`config.mk`:
```
export PLATFORM = ihp-sg13g2
export DESIGN_NAME = seq_shift_add_mult
export DESIGN_NICKNAME = d
export VERILOG_FILES = /design/src/rtl/alu_pkg.sv /design/src/rtl/seq_shift_add_mult_cbya.sv /design/src/rtl/seq_shift_add_mult.sv
export SDC_FILE = /design/constraint.sdc
export NUM_CORES = 1
export LEC_CHECK = 0
export BUFFER_PORTS_ARGS = -buffer_cell sg13g2_buf_2
export CORE_MARGIN = 35
export CORE_UTILIZATION = 50
export CTS_CLUSTER_SIZE = 4
export DETAILED_ROUTE_END_ITERATION = 12
export GPL_TIMING_DRIVEN = 0
export PLACE_DENSITY = 0.73
export SKIP_LAST_GASP = 1
export SYNTH_ARGS = -nofsm -noshare
export SYNTH_HDL_FRONTEND = slang
export SYNTH_SLANG_ARGS = --single-unit
```
`constraint.sdc`:
```
create_clock -name CLK -period 3.3 [get_ports CLK]
set_input_delay 0.495 -clock CLK [delete_from_list [all_inputs] [get_ports CLK]]
set_output_delay 0.495 -clock CLK [all_outputs]
set_load 0.1 [all_outputs]
```
`src/rtl/alu_pkg.sv`:
```
// alu_pkg: state encodings and adder geometry shared by the sequential ALU units
package alu_pkg;

    typedef enum logic [1:0] {
        ST_IDLE = 2'd0,
        ST_RUN  = 2'd1,
        ST_DONE = 2'd2
    } state_t;

    localparam int ADDER_BLK = 4;

endpackage

```
`src/rtl/seq_shift_add_mult_cbya.sv`:
```
// CBYA: combinational carry-skip adder; ripple inside each block, and a block whose bits
// all propagate passes its carry-in straight to the next block
module CBYA
    import alu_pkg::*;
#(
    parameter int WIDTH = 32
) (
    input  logic [WIDTH-1:0] A,
    input  logic [WIDTH-1:0] B,
    input  logic             CIN,
    output logic [WIDTH-1:0] SUM,
    output logic             COUT,
    output logic             OVF
);

    localparam int NB = WIDTH / ADDER_BLK;

    always_comb begin
        logic c;
        logic rc;
        logic p;
        SUM = '0;
        c   = CIN;
        rc  = CIN;
        p   = 1'b1;
        for (int k = 0; k < NB; k++) begin
            rc = c;
            p  = 1'b1;
            for (int j = 0; j < ADDER_BLK; j++) begin
                SUM[k*ADDER_BLK+j] = A[k*ADDER_BLK+j] ^ B[k*ADDER_BLK+j] ^ rc;
                rc = (A[k*ADDER_BLK+j] & B[k*ADDER_BLK+j]) | (rc & (A[k*ADDER_BLK+j] ^ B[k*ADDER_BLK+j]));
                p  = p & (A[k*ADDER_BLK+j] ^ B[k*ADDER_BLK+j]);
            end
            c = p ? c : rc;
        end
        COUT = c;
        OVF  = (A[WIDTH-1] == B[WIDTH-1]) & (SUM[WIDTH-1] != A[WIDTH-1]);
    end

endmodule

```
`src/rtl/seq_shift_add_mult.sv`:
```
// seq_shift_add_mult: unsigned shift-and-add multiplier, one CBYA add per cycle over WIDTH
// iterations, valid/ready handshakes on operand and result sides
module seq_shift_add_mult
    import alu_pkg::*;
#(
    parameter int WIDTH = 32
) (
    input  logic                 CLK,
    input  logic                 RST,
    input  logic                 IN_VALID,
    output logic                 IN_READY,
    input  logic [WIDTH-1:0]     A,
    input  logic [WIDTH-1:0]     B,
    output logic                 OUT_VALID,
    input  logic                 OUT_READY,
    output logic [2*WIDTH-1:0]   PRODUCT,
    output logic                 OVF
);

    localparam int CW = $clog2(WIDTH);

    if (WIDTH % ADDER_BLK != 0 || WIDTH < ADDER_BLK) begin : g_bad_width
        $error("seq_shift_add_mult: WIDTH must be a multiple of 4 and >= 4");
    end

    state_t           state_q, state_d;
    logic [WIDTH-1:0] hi_q, hi_d, lo_q, lo_d, mcand_q, mcand_d, sum;
    logic [CW-1:0]    cnt_q, cnt_d;
    logic             cout, unused_add_ovf;

    CBYA #(.WIDTH(WIDTH)) u_add (
        .A   (hi_q),
        .B   (lo_q[0] ? mcand_q : '0),
        .CIN (1'b0),
        .SUM (sum),
        .COUT(cout),
        .OVF (unused_add_ovf)
    );

    always_comb begin
        state_d = state_q;
        hi_d    = hi_q;
        lo_d    = lo_q;
        mcand_d = mcand_q;
        cnt_d   = cnt_q;
        case (state_q)
            ST_IDLE: if (IN_VALID) begin
                mcand_d = A;
                hi_d    = '0;
                lo_d    = B;
                cnt_d   = '0;
                state_d = ST_RUN;
            end
            ST_RUN: begin
                {hi_d, lo_d} = {cout, sum, lo_q[WIDTH-1:1]};
                cnt_d        = cnt_q + 1'b1;
                state_d      = (cnt_q == CW'(WIDTH - 1)) ? ST_DONE : ST_RUN;
            end
            ST_DONE: state_d = OUT_READY ? ST_IDLE : ST_DONE;
            default: state_d = ST_IDLE;
        endcase
    end

    always_ff @(posedge CLK) begin
        if (RST) begin
            state_q <= ST_IDLE;
            hi_q    <= '0;
            lo_q    <= '0;
            mcand_q <= '0;
            cnt_q   <= '0;
        end else begin
            state_q <= state_d;
            hi_q    <= hi_d;
            lo_q    <= lo_d;
            mcand_q <= mcand_d;
            cnt_q   <= cnt_d;
        end
    end

    assign IN_READY  = (state_q == ST_IDLE) & ~RST;
    assign OUT_VALID = (state_q == ST_DONE);
    assign PRODUCT   = {hi_q, lo_q};
    assign OVF       = |hi_q;

endmodule
```
### Word-level counts from Yosys, hierarchy flattened

Index checks and enable logic that the tools add are counted.

* multiply operators: 0
* add/subtract/negate cells: 1
* equality and inequality tests: 4
* bitwise gates (word level): 183
* divide/modulo/power cells: 0
* shift operators: 0
* order comparisons: 0
* muxes and demuxes: 19
* reductions and logical operators: 5

Operator list (number)
* one-hot mux 32 bit (2 select lines): 2
* 2-to-1 mux 32 bit: 3
* AND 1 bit: 88
* bitwise XOR 1 bit: 63
* OR reduction 32 bit: 1
* bitwise OR 1 bit: 31
* one-hot mux 5 bit (2 select lines): 1
* 2-to-1 mux 1 bit: 8
* 2-to-1 mux 2 bit: 3
* one-hot mux 2 bit (3 select lines): 1
* adder 5 x 1 -> 5 bit, second input constant: 1
* equality test 5 bit, second input constant: 1
* 2-to-1 mux 5 bit: 1
* AND reduction 2 bit: 2
* equality test 2 x 1 -> 1 bit, second input constant: 1
* equality test 2 bit, second input constant: 1
* zero test 2 bit: 1
* inequality test 2 bit, second input constant: 1
* nonzero test 2 bit: 1
* NOT 1 bit: 1

* RAM bits: 0
* word-level logic and storage cells: 217
* latch bits: 0
* output and inout bits: 67
* memories kept: 0
* flip-flop bits (word level): 103
* ROM bits: 0
* bits of input ports: 68

### Depth between registers and ports, before layout

Gate-level depths: netlist of the first run.

* word-level depth: 73
* gate-level depth with buffers: 21

### Cells and area by module

Synthesis of the first run repeated with hierarchy kept, for this count alone.

* cell total of the unflattened synthesis: 819
* area, all modules: 12340.0 µm²

Modules (own cells, without submodules)
* seq_shift_add_mult: area each 9197.8 µm², times used 1, cells each 519
* CBYA: area each 3142.2 µm², times used 1, cells each 300

### Worst setup path before layout of the first run

No wires, ideal clock.

* path type: reg-to-reg
* start point: register hi_q[13]
* end point: register hi_q[30]
* data required time: 3.182 ns
* buffers on the path: 4
* path slack: 0.433 ns
* period minus slack after synthesis: 2.867 ns
* arrival time: 2.749 ns
* library setup time: 0.118 ns
* cell stages (with the launch flop): 21
* path through: dfrbpq_1 buf_4 xor2_1 and3_1 a221oi_1 nor4_1 a221oi_1 buf_4 nand2_1 and2_1 buf_1 a21o_1 buf_2 o21ai_1 nand4_1 a21oi_2 a21o_2 nor2b_2 mux2_1 a22oi_1 inv_1

* cells in the longest elaborated chain, start to end: 43
* elaborated cells on any way between the ends: 47
* classes of those cells: mux (5); bitwise (42)

RTL lines
* start, declared: RTL line seq_shift_add_mult.sv:27 `logic [WIDTH-1:0] hi_q, hi_d, lo_q, lo_d, mcand_q, mcand_d, sum;`
* start signal, assigned: RTL line seq_shift_add_mult.sv:73 `hi_q <= hi_d;`
* bitwise XOR 1 bit: RTL line seq_shift_add_mult_cbya.sv:31, seq_shift_add_mult_cbya.sv:32
* AND 1 bit: RTL line seq_shift_add_mult_cbya.sv:31 `rc = (A[k*ADDER_BLK+j] & B[k*ADDER_BLK+j]) | (rc & (A[k*ADDER_BLK+j] ^ B[k*ADDER_BLK+j]));`
* bitwise OR 1 bit: RTL line seq_shift_add_mult_cbya.sv:31
* AND 1 bit: RTL line seq_shift_add_mult_cbya.sv:31
* bitwise OR 1 bit: RTL line seq_shift_add_mult_cbya.sv:31
* AND 1 bit: RTL line seq_shift_add_mult_cbya.sv:31
* bitwise OR 1 bit: RTL line seq_shift_add_mult_cbya.sv:31
* 2-to-1 mux 1 bit *: RTL line seq_shift_add_mult_cbya.sv:34 `c = p ? c : rc;`
* [27 not listed]
* AND 1 bit *: RTL line seq_shift_add_mult_cbya.sv:31
* bitwise OR 1 bit *: RTL line seq_shift_add_mult_cbya.sv:31
* AND 1 bit *: RTL line seq_shift_add_mult_cbya.sv:31
* bitwise OR 1 bit *: RTL line seq_shift_add_mult_cbya.sv:31
* AND 1 bit *: RTL line seq_shift_add_mult_cbya.sv:31
* bitwise OR 1 bit *: RTL line seq_shift_add_mult_cbya.sv:31
* bitwise XOR 1 bit *: RTL line seq_shift_add_mult_cbya.sv:30 `SUM[k*ADDER_BLK+j] = A[k*ADDER_BLK+j] ^ B[k*ADDER_BLK+j] ^ rc;`
* one-hot mux 32 bit (2 select lines) *: RTL line seq_shift_add_mult.sv:46 `case (state_q)`

Every way passes the cells marked *; elsewhere a longest branch is shown, timed or not.
A chain may end at the register's enable or synchronous reset.

### Worst setup path after layout of the first run

* start point: register lo_q[0]
* end point: register hi_q[30]

* cells in the longest elaborated chain, start to end: 71
* elaborated cells on any way between the ends: 154
* classes of those cells: mux (9); bitwise (145)

RTL lines
* start, declared: RTL line seq_shift_add_mult.sv:27
* start signal, assigned: RTL line seq_shift_add_mult.sv:74 `lo_q <= lo_d;`
* 2-to-1 mux 32 bit *: RTL line seq_shift_add_mult.sv:33 `.B (lo_q[0] ? mcand_q : '0),`
* AND 1 bit or bitwise XOR 1 bit (tied branches): RTL line seq_shift_add_mult_cbya.sv:31, seq_shift_add_mult_cbya.sv:32
* AND 1 bit: RTL line seq_shift_add_mult_cbya.sv:31
* bitwise OR 1 bit: RTL line seq_shift_add_mult_cbya.sv:31
* AND 1 bit: RTL line seq_shift_add_mult_cbya.sv:31
* bitwise OR 1 bit: RTL line seq_shift_add_mult_cbya.sv:31
* AND 1 bit: RTL line seq_shift_add_mult_cbya.sv:31
* bitwise OR 1 bit: RTL line seq_shift_add_mult_cbya.sv:31
* [55 not listed]
* AND 1 bit: RTL line seq_shift_add_mult_cbya.sv:31
* bitwise OR 1 bit: RTL line seq_shift_add_mult_cbya.sv:31
* AND 1 bit: RTL line seq_shift_add_mult_cbya.sv:31
* bitwise OR 1 bit: RTL line seq_shift_add_mult_cbya.sv:31
* AND 1 bit: RTL line seq_shift_add_mult_cbya.sv:31
* bitwise OR 1 bit: RTL line seq_shift_add_mult_cbya.sv:31
* bitwise XOR 1 bit *: RTL line seq_shift_add_mult_cbya.sv:30
* one-hot mux 32 bit (2 select lines) *: RTL line seq_shift_add_mult.sv:46

Marks and branches as above.

==> impl_results.md, run 1 <==
* Drt drc at 0
* Critical Path Fanout Max at 8
* Routed len/inst at approximately 26 um
* Placer congestion estimate at 0.560
* Metal2 WL at 17000 um
* Die X at roughly 230 um
* CP max-delay cell: a221oi_1
* Crit-path leading delay family: compound AO/OA/AOI/OAI gates
* Synth Flop Type: dfrbpq_1
* Hold crit path type: register to register
* Placeable Area at ~0.025 mm2
* Crit start category: register
* CTS H-Tree Depth at 4
* Clock Sinks at slightly above 100
* Metal4 WL post-DR at about 1400 um
* Yosys cell types at 36
* WP buf/inv at 8
* Port bufs at between 100 and 150
* Crit. End Element: register
* R2r startpoint: lo_q[0]$_SDFFE_PP0P_
* Rows at roughly 40
* Die Span Y at 231 um
* Final nets at about 1400
* Sequential area share after synthesis at around two fifths
* Area of the multi-input gates at 0.00684 mm2
* Mapped cell area at approximately 0.013 mm2
* 1st-pass router iterations at 5
* Gr usage total at 8.34%
* Via count at roughly 7500
* #FFs+latches synth at roughly 100
* Via density per instance at roughly 5.7
* Worst Path Required at between 3000 and 4000 ps
* Core Util, Final at 65.2%
* Post-Synthesis Cells at around 1000
* WP data arrival at 3280 ps
* DRT iter0 DRCs at around 420
* MaxCap Viol Count at 0
* Critical Path Max Stage Delay at approximately 220 ps
* Final setup fails at 0
* Initial antenna violation count at 0
* Deepest clock path buffer count at 2
* Cell chain of the critical path: buf_8 > buf_8 > buf_2 > buf_2 > buf_2 > a221oi_1 > nor4_1 > a221oi_1 > buf_4 > a21oi_2 > a221oi_1 > nor3_2 > buf_1 > nor4_2 > nor4_2 > a21oi_2 > a21o_2 > nor2b_2 > mux2_1 > a22oi_1 > inv_1
* Dpl hpwl at around 28000 um
* Worst-Margin Slew at just under 300 ps
* Clk root buf: buf_8
* I/O Pins at 135
* Worst-Skew Late Latency at roughly 300 ps
* Well tap count at 0
* CTS tree: built
* Tot Pwr at between 3 and 4 mW
* Vias in the first global route at roughly 7400
* Worst vdd ir at approximately 0.0044 V
* Crit path capture: hi_q[30]$_SDFFE_PP0P_
* Pins over their slew limit at 0
* YS warnings at 1
* Final Hold Vio Count at 0
* Worst Setup SP: lo_q[0]$_SDFFE_PP0P_
* P_leak at 615 nW
* Max-slew headroom at roughly nine tenths
* RSZ-0062 raised after global routing: false
* Failing checks: fanout limit
* Final WL at 34200 um
* DRT antenna net count at 0
* Setup Skew at 3.19 ps
* Fillers at 1382
* Path length in cells of the critical path at 21
* Clk slew on worst S/H paths at ~30 ps
* Seq. cell area at 0.00505 mm2
* Hold slack at 306 ps
* P&R area growth vs syn at 25.0%
* Placed instance area at 0.0154 mm2
* DIE AREA at between 0.05 and 0.06 mm2
* Avg Cell Area, Syn at 13.3 um2
* PwrDens at 205 mW/mm2
* Initial core utilization at a little over half
* Cell area after layout at ~0.016 mm2
* Count of antenna diodes in the layout at 0
* Final critical-path required period at about 3100 ps
* Remaining global-route overflow at 0
* Reg2reg path depth at 21
* Reg-to-reg setup timing slack at 210 ps
* First-pass GRT wire length at ~52000 um
* Proportion of layout cells with a drive suffix above 1 at 15.1%
* Fin crit share at between 90% and 100%
* Status: finished, violations left
* TritonCTS buffer count at 17
* Max-fanout violation count at 1
* Largest net degree at the start of global routing at 17
* Reg2reg end: hi_q[30]$_SDFFE_PP0P_
* Fmax at 323 MHz
* DR WL Metal3 at approximately 16000 um
* Setup_tns at 0 ps
* Setup CP Type: register to register
* Max Used Layer: Metal5
-- stage by stage --
stage / instances / worst slack, ps
floorplan: 1084 / 433
finish: 1309 / 207
global route: 1309 / 3.30
detailed placement: 1275 / 15.8
CTS: 1301 / 3.05
global placement: 1218 / 357
-- registers in the layout, summed over array words and instances, names as in the netlist --
signal   count
hi_q        32
cnt_q        5
state_q      2
lo_q        32
mcand_q     32
-- worst min-delay path, cell delays in order (launching register included) --
cell,delay (ps)
dfrbpq_1,180
a21oi_1,50
nor4_1,40
-- synthesized netlist by cell type, types with 9 or more instances --
master    instances  area (um2)
nor3_1           18         163
and2_1           15         136
buf_1            76         552
inv_1            31         169
buf_2            12         109
buf_4            12         174
or2_1            11        99.8
nand2b_1          9        81.6
a22oi_1          50         542
nor4_1           18         196
nor2_1          111         806
a21oi_1         131        1190
dfrbpq_1        103        5050
nand3_1          14         127
xnor2_1          42         610
o21ai_1          66         599
a221oi_1          9         131
and3_1           10         127
a21o_1           10         127
nand2_1         186        1350
xor2_1           12         174
-- layer usage --
metal,global-route usage [%],up-vias
Metal1,-,3929
Metal2,19.8,3330
Metal3,13.9,224
Metal4,0.253,2
Metal5,0,-
-- cell usage in the layout, fill, tap and decap left out, types with 40 or more instances in the layout --
master    Yosys  layout
inv_1        31      40
buf_1        76     137
nor2_1      111     111
buf_2        12     149
tiehi         1     103
a21oi_1     131     131
a22oi_1      50      50
o21ai_1      66      66
dfrbpq_1    103     103
nand2_1     186     186
xnor2_1      42      42
-- cells by family after synthesis --
group,Yosys count,synth area share (%)
simple gates,414,25.9
compound gates,270,20.3
buf+inv,139,8.90
flops,103,38.7
xor+xnor,54,6.02
mux,1,0.139
other cells,1,0.0557
-- what timing repair did --
item,4_1_cts,5_1_grt
hold buffers,0,0
setup buffers,0,8
endpoints found under the setup margin,1,8
resized for setup,0,4
pin swaps,1,6
-- power breakdown --
group,switching (mW),internal [mW]
clock,0.380,0.734
sequential,0.0242,1.76
combinational,0.314,0.123
-- worst min-delay path by stage --
stage | start | endpoint | slack (ps) | depth (start not counted)
floorplan | cnt_q[4]$_SDFFE_PP0P_ | cnt_q[4]$_SDFFE_PP0P_ | 270 | 2
global placement | cnt_q[4]$_SDFFE_PP0P_ | cnt_q[4]$_SDFFE_PP0P_ | 290 | 2
detailed placement | cnt_q[4]$_SDFFE_PP0P_ | cnt_q[4]$_SDFFE_PP0P_ | 300 | 2
CTS | cnt_q[4]$_SDFFE_PP0P_ | cnt_q[4]$_SDFFE_PP0P_ | 310 | 2
global route | cnt_q[4]$_SDFFE_PP0P_ | cnt_q[4]$_SDFFE_PP0P_ | 320 | 2
finish | cnt_q[4]$_SDFFE_PP0P_ | cnt_q[4]$_SDFFE_PP0P_ | 310 | 2
-- cell type report --
class	count	area share, %
clock buffer	17	4.60
multi-input combinational	739	42.0
clock inverter	9	0.301
tie	103	4.59
buffer	106	5.99
inverter	33	1.12
timing repair buffer	199	10.4
sequential	103	31.0
(Power assumes the default switching activity.)
==> run 2: changes to the inputs <==
==> constraint.sdc (replaced) <==
create_clock -name CLK -period 3.3 [get_ports CLK]
set_input_delay 0.165 -clock CLK [delete_from_list [all_inputs] [get_ports CLK]]
set_output_delay 0.165 -clock CLK [all_outputs]
set_load 0.1 [all_outputs]
==> run 2 against run 1 <==
Compared with the run above: the run still ends with fanout limit unresolved; register-to-register slack is essentially flat; sequential power hardly changed; via count up 0.99%; clock-buffer cell count did not move; highest routed layer unchanged; die area stayed put; setup slack improved by 2.1 ps; global-route usage barely moved; critical path type unchanged; combinational power is essentially flat; wire length about the same; cell area grew 0.50%; non-clock buffer count is 5 higher; critical path depth unchanged.
==> impl_results.md, run 2 (synthesized netlist as in run 1, its figures left out) <==
* Routed len/inst at 26.0 um (-0.34%)
* Via density per instance at 5.75 (+0.60%)
* TritonCTS buffer count at 17 (unchanged)
* Failing checks: fanout limit
* Fin crit share at 93.7% (about the same)
* Top flop regs: hi_q (32), lo_q (32), mcand_q (32)
* Critical Path Fanout Max at 8 (unchanged)
* Max-slew headroom at 88.1% (-0.14 points)
* Placeable Area at 0.0250 mm2 (unchanged)
* Crit. End Element: register
* Rows at 41 (unchanged)
* Initial core utilization at 52.1% (unchanged)
* CTS H-Tree Depth at 4 (unchanged)
* Worst Path Required at 3490 ps (about the same)
* Largest net degree at the start of global routing at 17 (unchanged)
* Well tap count at 0 (unchanged)
* I/O Pins at 135 (unchanged)
* Most common cell after layout, fill and taps aside: nand2_1
* DIE AREA at 0.0536 mm2 (unchanged)
* Vias in the first global route at 7460 (+0.34%)
* Final Hold Vio Count at 0 (unchanged)
* PnR worst setup slack at 209 ps (+2.08 ps)
* Hold crit path type: input port to register
* Final critical-path required period at 3090 ps (-2.08 ps)
* First-pass GRT wire length at 52400 um (+0.25%)
* Die Span Y at 231 um (unchanged)
* Deepest clock path buffer count at 2 (unchanged)
* Clk slew on worst S/H paths at 30 ps (about the same)
* Count of antenna diodes in the layout at 0 (unchanged)
* Setup_tns at 0 ps (unchanged)
* P&R area growth vs syn at 25.6%
* 1st-pass router iterations at 5 (unchanged)
* Dpl hpwl at 28000 um (unchanged)
* Clock Sinks at 103 (unchanged)
* Initial antenna violation count at 0 (unchanged)
* DR WL Metal3 at 15700 um (-0.22%)
* MaxCap Viol Count at 0 (unchanged)
* Proportion of layout cells with a drive suffix above 1 at 15.1% (-0.058 points)
* DRT antenna net count at 0 (unchanged)
* Worst-Margin Slew at 298 ps (+3.51 ps)
* Status: finished, violations left
* Setup CP Type: register to register
* Gr usage total at 8.36% (+0.016 points)
* Die X at 231 um (unchanged)
* DRT iter0 DRCs at 361 (-13%)
* Placer congestion estimate at 0.560 (unchanged)
* Drt drc at 0 (unchanged)
* Port bufs at 134 (unchanged)
* WP data arrival at 3280 ps (about the same)
* Worst vdd ir at 0.00441 V (-0.15%)
* Max-fanout violation count at 1 (unchanged)
* PwrDens at 204 mW/mm2 (-0.44%)
* Worst-Skew Late Latency at 300 ps (about the same)
* Via count at 7559 (+0.99%)
* Most frequent cells in the layout: nand2_1 (186), buf_2 (149), buf_1 (137)
* Crit start category: register
* Clk root buf: buf_8
* Metal2 WL at 16900 um (-0.35%)
* Fmax at 324 MHz (about the same)
* Metal4 WL post-DR at 1500 um (+7.1%)
* Hold slack at 29.6 ps (-277 ps)
* Final nets at 1375 (+0.36%)
* P_leak at 613 nW (-0.45%)
* Setup Skew at 2.60 ps (-0.592 ps)
* Dpl ws at 15.8 ps (unchanged)
* Final WL at 34200 um (about the same)
* RSZ-0062 raised after global routing: false
* Remaining global-route overflow at 0 (unchanged)
* CTS tree: built
* Final setup fails at 0 (unchanged)
* Pins over their slew limit at 0 (unchanged)
-- run 2: cell types whose count changed in the layout (fill, tap and decap cells not counted) --
cell	previous run	this run
dlygate4sd3_1	0	5
-- run 2: path summary, 6_finish.rpt --
| path | cells past startpoint | from | endpoint | slack (ps) |
|---|---|---|---|---|
| max | 21 | lo_q[0]$_SDFFE_PP0P_ | hi_q[30]$_SDFFE_PP0P_ | 210 |
| max reg2reg | 21 | lo_q[0]$_SDFFE_PP0P_ | hi_q[30]$_SDFFE_PP0P_ | 210 |
| min | 3 | A[1] | mcand_q[1]$_SDFFE_PP0P_ | 30 |
| min reg2reg | 2 | cnt_q[4]$_SDFFE_PP0P_ | cnt_q[4]$_SDFFE_PP0P_ | 310 |
-- run 2: critical path, stage by stage, from the launching register on --
cell,delay (ps)
dfrbpq_1,190
buf_8,90
buf_8,70
buf_2,130
buf_2,120
buf_2,130
a221oi_1,220
nor4_1,100
a221oi_1,160
buf_4,160
a21oi_2,70
a221oi_1,220
nor3_2,120
buf_1,100
nor4_2,190
nor4_2,110
a21oi_2,160
a21o_2,170
nor2b_2,130
mux2_1,200
a22oi_1,80
inv_1,40
-- run 2: where the power goes --
group | internal, mW | switching (mW)
Combinational | 0.126 | 0.314
Clock | 0.734 | 0.378
Sequential | 1.76 | 0.0243
-- run 2: layer usage --
layer	vias up	part of all wire [%]	global-route usage (%)
Metal5	-	0.11	0
Metal4	4	4.4	0.253
Metal3	241	46	13.9
Metal2	3374	49	19.9
Metal1	3940	-	-
-- run 2: timing repair --
item / CTS / global route
setup buffers: 0 / 8
gates resized for setup: 0 / 4
hold buffers: 5 / 0
pin swaps: 1 / 6
endpoints found under the setup margin: 1 / 8
endpoints found under the hold margin: 5 / 0
-- run 2: metrics by stage --
step                cells  instance area [um2]  utilization, %  power (mW)
global route         1314                16400            65.5        3.45
floorplan            1084                13800               -        2.08
detailed placement   1275                15400            61.6        2.23
CTS                  1306                16300            65.1        3.36
global placement     1218                15000            60.0        2.20
finish               1314                16400            65.5        3.33
-- run 2: layout make-up --
| class | instances | area [um2] |
|---|---|---|
| inverter | 33 | 183 |
| fill | 1373 | 8620 |
| timing repair buffer | 204 | 1780 |
| sequential | 103 | 5050 |
| buffer | 106 | 976 |
| tie | 103 | 748 |
| clock inverter | 9 | 49.0 |
| multi-input combinational | 739 | 6840 |
| clock buffer | 17 | 749 |
==> run 3: changes to the inputs <==
Settings changed: CORE_ASPECT_RATIO set to 0.7, CORE_MARGIN 35 to 18, SLEW_MARGIN set to 20.
==> run 3 against run 2 <==
Compared with the run above: the flow still finishes with violations (fanout limit); setup slack got worse by 8.8 ps; worst hold slack improved by 3.8 ps; die area decreased by 27%; maximum frequency decreased by 0.29%; combinational power about the same; sequential cell count unchanged; critical path type unchanged.
==> impl_results.md, run 3 (synthesized netlist as in run 1, its figures left out) <==
* Clk slew on worst S/H paths at 30 ps (about the same)
* Count of antenna diodes in the layout at 0 (unchanged)
* Final nets at 1369 (-0.44%)
* Final critical-path required period at 3100 ps (+8.85 ps)
* Placed instance area at 0.0154 mm2 (about the same)
* Metal4 WL post-DR at 1450 um (-3.1%)
* P&R area growth vs syn at 25.0%
* DR WL Metal3 at 14900 um (-5.3%)
* PwrDens at 206 mW/mm2 (+1.0%)
* CTS H-Tree Depth at 4 (unchanged)
* Worst Path Required at 3480 ps (about the same)
* Critical Path Most Common Cell: buf_2
* Port bufs at 134 (unchanged)
* Max-slew headroom at 88.2% (+0.12 points)
* Placer congestion estimate at 0.475 (-15%)
* Fin crit share at 93.9% (+0.27 points)
* CP max-delay cell: a221oi_1
* Worst-Margin Slew at 295 ps (-3.09 ps)
* Setup Skew at 5.59 ps (+2.98 ps)
* Hold slack at 33.4 ps (+3.77 ps)
* Crit start category: register
* Crit-path leading delay family: buffers and inverters
* Pins over their slew limit at 0 (unchanged)
* First-pass GRT wire length at 49600 um (-5.2%)
* Well tap count at 0 (unchanged)
* Via density per instance at 5.78 (+0.41%)
* Hold crit path type: input port to register
* 1st-pass router iterations at 4 (-1)
* Clk root buf: buf_8
* Hold Crit Start: A[19]
* Worst vdd ir at 0.0119 V (+170%)
* Initial antenna violation count at 0 (unchanged)
* Drt drc at 0 (unchanged)
* Die X at 229 um (-1.1%)
* Metal2 WL at 15800 um (-6.4%)
* Via count at 7555 (-0.053%)
* MaxCap Viol Count at 0 (unchanged)
* Crit. End Element: register
* Die Span Y at 171 um (-26%)
* Rows at 35 (-15%)
* TritonCTS buffer count at 17 (unchanged)
* Placeable Area at 0.0255 mm2 (+1.9%)
* Top flop regs: hi_q (32), lo_q (32), mcand_q (32)
* Final WL at 32300 um (-5.6%)
* WP data arrival at 3280 ps (about the same)
* I/O Pins at 135 (unchanged)
* Most frequent cells in the layout: nand2_1 (186), buf_2 (152), buf_1 (134)
* Proportion of layout cells with a drive suffix above 1 at 15.3% (+0.22 points)
* CTS tree: built
* Cell chain of the critical path: buf_8 > buf_8 > buf_2 > buf_2 > buf_2 > a221oi_1 > nor4_1 > a221oi_1 > buf_4 > nand2_1 > and2_1 > buf_1 > a21o_1 > buf_2 > o21ai_1 > nand4_1 > buf_1 > nand3_1 > nand4_1 > nor2b_2 > mux2_1 > a22oi_1 > inv_1
* Gr usage total at 11.0% (+2.6 points)
* Max-fanout violation count at 1 (unchanged)
* Final setup fails at 0 (unchanged)
* Critical Path Max Stage Delay at 220 ps (about the same)
* R2r startpoint: lo_q[0]$_SDFFE_PP0P_
* Worst-Skew Late Latency at 300 ps (about the same)
* Most common cell after layout, fill and taps aside: nand2_1
* Fmax at 323 MHz (-0.29%)
* Failing checks: fanout limit
* Deepest clock path buffer count at 2 (unchanged)
* Clock Sinks at 103 (unchanged)
* Worst Setup SP: lo_q[0]$_SDFFE_PP0P_
* Status: finished, violations left
* Fillers at 1436 (+4.6%)
* P_leak at 644 nW (+5.2%)
* DRT antenna net count at 0 (unchanged)
* DRT iter0 DRCs at 406 (+12%)
* Final Hold Vio Count at 0 (unchanged)
* Largest net degree at the start of global routing at 17 (unchanged)
* Vias in the first global route at 7467 (+0.094%)
* Dpl hpwl at 25700 um (-8.1%)
* Cell area after layout at 0.0163 mm2 (-0.55%)
* Initial core utilization at 51.2% (-0.96 points)
* Setup CP Type: register to register
* Routed len/inst at 24.7 um (-5.1%)
* Critical Path Fanout Max at 8 (unchanged)
* Remaining global-route overflow at 0 (unchanged)
* WP buf/inv at 10 (+2)
* DIE AREA at 0.0392 mm2 (-27%)
## run 3: final timing paths
check                                  end  slack, ps  cells after the start
setup / recovery     hi_q[30]$_SDFFE_PP0P_        200                     23
hold reg to reg      lo_q[21]$_SDFFE_PP0P_        320                      2
hold / removal    mcand_q[19]$_SDFFE_PP0P_         30                      3
setup reg to reg     hi_q[30]$_SDFFE_PP0P_        200                     23
## run 3: what timing repair did
action                                  4_1_cts  5_1_grt
setup buffers                                 0        7
endpoints found under the setup margin        0        8
hold endpoints to repair                      0        0
gates resized for setup                       0        6
hold buffers                                  0        0
## run 3: worst min-delay path: stages
cell     delay [ps]
buf_2            60
nand2_1          30
a21oi_1          50
## run 3: report_power, final
part,internal (mW),switching [mW]
Sequential,1.76,0.0235
Clock,0.734,0.396
Combinational,0.123,0.316
## run 3: final cells by class
cell class / instances / area, um2 / share of cell area (%)
buffer: 106 / 976 / 6.00
tie: 103 / 748 / 4.59
multi-input combinational: 739 / 6840 / 42.0
inverter: 33 / 183 / 1.13
timing repair buffer: 198 / 1690 / 10.4
sequential: 103 / 5050 / 31.0
clock buffer: 17 / 749 / 4.60
clock inverter: 9 / 49.0 / 0.301
## run 3: metrics by stage
step / TNS [ps] / std cells / util (%) / worst slack (ps) / power [mW]
2_1_floorplan: 0 / 1084 / - / 433 / 2.08
3_3_place_gp: 0 / 1218 / 58.9 / 347 / 2.20
3_5_place_dp: 0 / 1274 / 60.4 / 50.9 / 2.23
4_1_cts: 0 / 1300 / 63.6 / 13.3 / 3.36
5_1_grt: -25.1 / 1308 / 63.9 / -25.1 / 3.46
6_report: 0 / 1308 / 63.9 / 200 / 3.35
## run 3: per-layer routing
metal | global-route usage [%] | part of all wire [%]
Metal5 | 0 | 0.30
Metal4 | 0.0567 | 4.5
Metal3 | 18.7 | 46
Metal2 | 25.9 | 49
